==> src/rtl/aidan_mcnay_iter_divider.sv <==
// -----------------------------------------------------------------------------
// aidan_mcnay_iter_divider
//
// Iterative restoring unsigned divider. It accepts one {dividend, divisor}
// request on a val/rdy input stream and resolves one quotient bit per clock,
// nbits cycles in all. It then holds {quotient, remainder} on a val/rdy output
// stream until the consumer takes it. Division by zero is not special-cased.
// The restoring algorithm naturally returns quotient = all ones and
// remainder = dividend in that case.
//
// Ports:
//   clk                - clock, all state updates on the rising edge
//   reset              - asynchronous active-high reset
//   istream_val        - request valid
//   istream_rdy        - divider idle and able to accept a request
//   istream_dividend   - unsigned dividend  (nbits)
//   istream_divisor    - unsigned divisor   (nbits)
//   ostream_val        - result valid (held until consumed)
//   ostream_rdy        - consumer can take the result
//   ostream_quotient   - unsigned quotient  (nbits)
//   ostream_remainder  - unsigned remainder (nbits)
// -----------------------------------------------------------------------------
module aidan_mcnay_iter_divider #(
    parameter int nbits = 16
) (
    input  logic             clk,
    input  logic             reset,
    input  logic             istream_val,
    output logic             istream_rdy,
    input  logic [nbits-1:0] istream_dividend,
    input  logic [nbits-1:0] istream_divisor,
    output logic             ostream_val,
    input  logic             ostream_rdy,
    output logic [nbits-1:0] ostream_quotient,
    output logic [nbits-1:0] ostream_remainder
);

    localparam int CNT_W = $clog2(nbits);

    typedef enum logic [1:0] {
        IDLE = 2'd0,
        CALC = 2'd1,
        DONE = 2'd2
    } state_t;

    state_t             state;
    logic [nbits-1:0]   q;        // dividend shifts out the top, quotient bits shift in the bottom
    logic [nbits-1:0]   rem;      // partial remainder
    logic [nbits-1:0]   divisor;
    logic [CNT_W-1:0]   cnt;

    logic [nbits:0]     shifted;
    logic [nbits:0]     trial;

    // The restored partial remainder is always strictly less than the divisor,
    // so it fits in nbits bits. Only the trial subtraction needs the extra bit:
    // its MSB is the borrow that decides the quotient bit.
    always_comb begin
        shifted = {rem, q[nbits-1]};
        trial   = shifted - {1'b0, divisor};
    end

    always_ff @(posedge clk or posedge reset) begin
        if (reset) begin
            state   <= IDLE;
            q       <= '0;
            rem     <= '0;
            divisor <= '0;
            cnt     <= '0;
        end else begin
            case (state)
                IDLE: begin
                    if (istream_val && istream_rdy) begin
                        divisor <= istream_divisor;
                        q       <= istream_dividend;
                        rem     <= '0;
                        cnt     <= CNT_W'(nbits - 1);
                        state   <= CALC;
                    end
                end
                CALC: begin
                    if (!trial[nbits]) begin
                        rem <= trial[nbits-1:0];
                        q   <= {q[nbits-2:0], 1'b1};
                    end else begin
                        rem <= shifted[nbits-1:0];
                        q   <= {q[nbits-2:0], 1'b0};
                    end
                    cnt <= cnt - CNT_W'(1);
                    // The step taken with cnt == 0 is the last of nbits steps.
                    if (cnt == '0) begin
                        state <= DONE;
                    end
                end
                DONE: begin
                    if (ostream_rdy) begin
                        state <= IDLE;
                    end
                end
                default: state <= IDLE;
            endcase
        end
    end

    // Ready is gated by reset so that it drops immediately on an asynchronous
    // reset, including while the divider is already idle.
    assign istream_rdy       = (state == IDLE) && !reset;
    assign ostream_val       = (state == DONE);
    assign ostream_quotient  = q;
    assign ostream_remainder = rem;

endmodule

==> config.mk <==
export PLATFORM = ihp-sg13g2
export DESIGN_NAME = aidan_mcnay_iter_divider
export DESIGN_NICKNAME = d
export VERILOG_FILES = /design/src/rtl/aidan_mcnay_iter_divider.sv
export SDC_FILE = /design/constraint.sdc
export NUM_CORES = 1
export LEC_CHECK = 0
export BUFFER_PORTS_ARGS = -buffer_cell sg13g2_buf_2
export CORE_MARGIN = 35
export CORE_UTILIZATION = 40
export CTS_BUF_LIST = sg13g2_buf_16
export CTS_CLUSTER_SIZE = 4
export DETAILED_ROUTE_END_ITERATION = 7
export PLACE_DENSITY = 0.58
export SYNTH_ARGS = -nofsm -noshare
export SYNTH_HDL_FRONTEND = slang
export SYNTH_SLANG_ARGS = --single-unit
export TNS_END_PERCENT = 30
==> constraint.sdc <==
create_clock -name clk -period 3.8 [get_ports clk]
set_input_delay 0.38 -clock clk [delete_from_list [all_inputs] [get_ports clk]]
set_output_delay 0.38 -clock clk [all_outputs]
set_load 0.02 [all_outputs]
Word-level counts from Yosys, hierarchy flattened
Index checks and enable logic that the tools add are counted.
{"block": "op_classes", "addsub": 2, "reduce_logical": 9, "n_mux": 12, "eq_ne": 5}
{"cell": "case mux 16 bit (2 select lines)", "count": 2}
{"cell": "2-to-1 mux 16 bit", "count": 3}
{"cell": "subtractor 17 x 16 -> 17 bit", "count": 1}
{"cell": "case mux 4 bit (2 select lines)", "count": 1}
{"cell": "2-to-1 mux 2 bit", "count": 3}
{"cell": "case mux 2 bit (3 select lines)", "count": 1}
{"cell": "logical NOT 4 bit", "count": 1}
{"cell": "2-to-1 mux 4 bit", "count": 1}
{"cell": "!= test 2 bit (second input constant)", "count": 2}
{"cell": "AND reduction 2 bit", "count": 2}
{"cell": "subtractor 4 x 1 -> 4 bit (second input constant)", "count": 1}
{"cell": "AND reduction 3 bit", "count": 1}
{"cell": "equality test 2 x 1 -> 1 bit (second input constant)", "count": 1}
{"cell": "equality test 2 bit (second input constant)", "count": 1}
{"cell": "logical AND 1 bit", "count": 2}
{"cell": "logical NOT 2 bit", "count": 1}
{"cell": "!= test 2 x 1 -> 1 bit (second input constant)", "count": 1}
{"cell": "nonzero test 2 bit", "count": 1}
{"cell": "logical NOT 1 bit", "count": 1}
{"cell": "2-to-1 mux 1 bit", "count": 1}
{"block": "word_totals", "output_inout_bits": 34, "register_bits": 54}

Logic depth before layout (Yosys ltp)
{"block": "depth", "ltp_word": 5, "mapped_depth": 11, "ltp_nobuf": 10}

Least setup slack after synthesis
Ideal clock, no wire load.
{"block": "synth_timing", "kind": "reg2reg", "startpoint": "register rem[0], in the netlist ostream_remainder[0]", "endpoint": "register rem[10], in the netlist ostream_remainder[10]", "stages_incl_launch_ff": 12, "path_slack_ns": 1.996, "synth_period_minus_slack_ns": 1.804, "t_arrival_ns": 1.678, "path_cell_list": "dfrbpq_1 > nand2b_1 > a221oi_1 > o21ai_1 > nand3_1 > and4_2 > nor4_1 > or2_2 > buf_8 > nor4_2 > xnor2_1 > o21ai_1"}
{"block": "synth_via", "elab_chain_len": 3}
{"item": "start, declared", "line_no": "48", "rtl": "logic [nbits-1:0] rem;"}
{"item": "start signal, assigned", "line_no": "83", "rtl": "rem <= trial[nbits-1:0];"}
{"item": "start signal, assigned", "line_no": "86", "rtl": "rem <= shifted[nbits-1:0];"}
{"item": "subtractor 17 x 16 -> 17 bit", "line_no": "60", "rtl": "trial = shifted - {1'b0, divisor};"}
{"item": "2-to-1 mux 16 bit", "line_no": "82", "rtl": "if (!trial[nbits]) begin"}
{"item": "case mux 16 bit (2 select lines)", "line_no": "71", "rtl": "case (state)"}
No other way between the ends.
A chain may end at the register's enable or synchronous reset.

Final worst setup path
{"block": "layout_timing", "startpoint": "register divisor[0]", "endpoint": "register rem[2], in the netlist ostream_remainder[2]"}
{"block": "layout_via", "elab_chain_len": 3}
{"item": "start, declared", "line_no": "49", "rtl": "logic [nbits-1:0] divisor;"}
{"item": "start signal, assigned", "line_no": "74", "rtl": "divisor <= istream_divisor;"}
{"item": "subtractor 17 x 16 -> 17 bit", "line_no": "60"}
{"item": "2-to-1 mux 16 bit", "line_no": "82"}
{"item": "case mux 16 bit (2 select lines)", "line_no": "71"}
No other way between the ends.

==> flow_metrics.tcl <==
set metrics [dict create \
    die_h_um 194.1 \
    slowest_stage "nand3_1" \
    fin_nets 530 \
    syn-cell-area_um2 6156 \
    cp_slowest_stage_delay_ns 0.32 \
    ctsHoldBuffers 0 \
    die_width_um 194.1 \
    overflow 0 \
    finalMaxSlewViolations 0 \
    wl_per_cell_um 27.63 \
    rsz0062_at_grt "false" \
    postCtsSetupRepairBufs 0 \
    fin_tns_setup_ns 0 \
    synth_comb_area_leader "simple AND/OR/NAND/NOR gates" \
    ys_warn_count 1 \
    crit_chain "nor2b_2 -> a221oi_1 -> o21ai_1 -> nand3_1 -> and4_1 -> nor4_1 -> or2_2 -> buf_1 -> nor4_2 -> xnor2_1 -> o21ai_1" \
    cp.required_ns 3.83 \
    synthToLayoutAreaGrowth_pct 17.74 \
    timing.fmax_mhz 445.1 \
    detail-route-antenna-nets 0 \
    relSlewSlack_pct 89.13 \
    synth_top_area_cell "dfrbpq_1" \
    tightest_slew_ns 0.2726 \
    period_share_pct 59.13 \
    synth_area_per_cell_um2 15.47 \
    synth_seq_cells 54 \
    tap-cell-count 0 \
    cp_max_fo 8 \
    finalHoldViolations 0 \
    synth_top_area_share_pct 42.97 \
    die_area_um2 37660 \
    ios 70 \
    cts.clk_slew.worst_paths_ns 0.02 \
    synth_compound_area_share_pct 14.56 \
    diodes 0 \
    grt_antenna_before_repair 0 \
    grt_util_all_layers_pct 4.880 \
    syn_nets 434 \
    cp_common_cell "o21ai_1" \
    synth_cell_types 33 \
    cap_viol_max_count 0 \
    dp_hpwl_um 11110 \
    startpoint_type "register" \
    drtIter0Drc 172 \
    grt_pass1_wl_um 20590 \
    period_needed_ns 2.247 \
    yosys.area_share.simple_pct 28.09 \
    cts_resized 0 \
    place_congestion 0.5217 \
    core_area_um2 14980 \
    synthXorXnorAreaFrac_pct 6.130 \
    final-setup-viol-count 0 \
    tritoncts "done" \
    drv_fanout 0 \
    port_buffers 69 \
    drc_errors 0 \
    vias_per_cell 6.069 \
    grt_pass1_vias 3069 \
    cts.path.max_buffers 2 \
    synthMuxAreaShare_pct 3.537 \
    num_vias 2998 \
    finalWirelength_um 13650 \
    cts_buffers 9 \
    hold_class "reg2reg" \
    cts.sinks 54 \
    fill_cells 908 \
    root_buffer "buf_16" \
    drive_gt1_share_pct 19.23 \
    syn_inst 398 \
    fin_skew_ns 0.001482 \
    ys_seq_area_share_pct 42.97 \
    crit_type "reg2reg" \
    arrival_ns 2.28 \
    yosys-top-cells-area "dfrbpq_1 (43%), o21ai_1 (8.0%), xnor2_1 (5.2%)" \
    endpoint_kind "register" \
    first_pass_iters 4 \
    htree_levels 3 \
    rows 32 \
    status "completed" \
    grt_start_max_net_pins 9 \
    clk_latency_ns 0.16 \
    start_util_pct 41.10 \
]
per-layer routing:
metal | wire length, um | vias to the layer above | share of wire [%] | global-route usage (%)
Metal5 | 0 | - | 0 | 0
Metal4 | 245 | 0 | 1.8 | 0
Metal3 | 6247 | 48 | 46 | 8.322
Metal2 | 7155 | 1318 | 52 | 11.51
Metal1 | - | 1632 | - | -
synth_stat cells:
library cell / n
nand2b_1: 13
nand2_1: 40
mux2_1: 12
a22oi_1: 3
a21oi_2: 1
buf_4: 5
nor4_2: 10
inv_1: 14
nor3_1: 5
nor2b_2: 1
a21o_1: 2
buf_1: 13
o21ai_1: 54
nand4_1: 7
or2_1: 1
nand3b_1: 3
buf_8: 2
a21oi_1: 32
and4_2: 1
nor3_2: 2
nand3_1: 31
and3_1: 2
dfrbpq_1: 54
a221oi_1: 3
nor2_1: 11
or3_1: 2
and2_1: 24
nor4_1: 9
or2_2: 2
xnor2_1: 22
xor2_1: 4
nor2b_1: 12
and4_1: 1
layout by cell type, fill, tap and decap left out, types with 5 or more instances in the layout:
| cell | netlist | routed |
|---|---|---|
| nand3_1 | 31 | 31 |
| nand2b_1 | 13 | 13 |
| nor3_1 | 5 | 5 |
| dfrbpq_1 | 54 | 54 |
| nor2b_1 | 12 | 12 |
| buf_2 | 0 | 69 |
| nor4_2 | 10 | 10 |
| nand4_1 | 7 | 7 |
| and2_1 | 24 | 24 |
| xnor2_1 | 22 | 22 |
| nor2_1 | 11 | 11 |
| nor4_1 | 9 | 9 |
| buf_1 | 13 | 36 |
| nand2_1 | 40 | 40 |
| buf_16 | 0 | 9 |
| inv_1 | 14 | 16 |
| a21oi_1 | 32 | 32 |
| mux2_1 | 12 | 12 |
| o21ai_1 | 54 | 54 |
final timing paths:
| kind | from | endpoint | slack [ns] | cells past startpoint |
|---|---|---|---|---|
| setup / recovery | divisor[0]$_DFFE_PP0P_ | ostream_remainder[2]$_DFFE_PP0P_ | 1.55 | 11 |
| hold / removal | cnt[3]$_DFFE_PP0P_ | cnt[3]$_DFFE_PP0P_ | 0.29 | 1 |
| setup reg to reg | divisor[0]$_DFFE_PP0P_ | ostream_remainder[2]$_DFFE_PP0P_ | 1.55 | 11 |
| hold reg to reg | cnt[3]$_DFFE_PP0P_ | cnt[3]$_DFFE_PP0P_ | 0.29 | 1 |
| max in group asynchronous | reset | ostream_quotient[6]$_DFFE_PP0P_ | 2.37 | 6 |
| min in group asynchronous | reset | cnt[3]$_DFFE_PP0P_ | 0.53 | 2 |
critical path: cells and delay by family, from the launching register on:
family,cells,cell delay (ns)
flops,1,0.18
xor+xnor,1,0.11
compound gates,3,0.47
buf+inv,1,0.26
simple gates,6,1.10
state kept, by name, summed over array words and instances (netlist names):
register	count
ostream_remainder	16
divisor	16
ostream_quotient	16
cnt	4
state	2
stage by stage:
stage | utilization (%) | hold WS [ns] | cell area [um2] | setup WS, ns | std cells
after floorplan | - | 0.2623 | 6156 | 1.996 | 398
after global placement | 45.59 | 0.2759 | 6829 | 1.731 | 483
after detailed placement | 45.59 | 0.2801 | 6829 | 1.600 | 483
after CTS | 48.39 | 0.2870 | 7249 | 1.577 | 494
after global routing | 48.39 | 0.3013 | 7249 | 1.371 | 494
final | 48.39 | 0.2853 | 7249 | 1.553 | 494
area by class of cell:
cell class	count	area, um2	share of cell area (%)
repair buffers	105	887.2	12.24
clock buffers	9	408.2	5.632
flip-flops and latches	54	2645	36.50
multi-input cells	310	3221	44.43
inverters	14	76.20	1.051
clock inverters	2	10.89	0.1502
cells by family (layout without fill, tap and decap cells):
kind of cell	count (synthesis)	after routing
DFF	54	54
xor gates and xnor gates	26	26
muxes	12	12
and+or+nand+nor	177	177
AOI/OAI and AO/OA	95	95
buffers and inverters	34	130
Power is left out: the tool's default activity adds up to more than one toggle a clock period on the data nets, which glitch-free logic cannot reach.
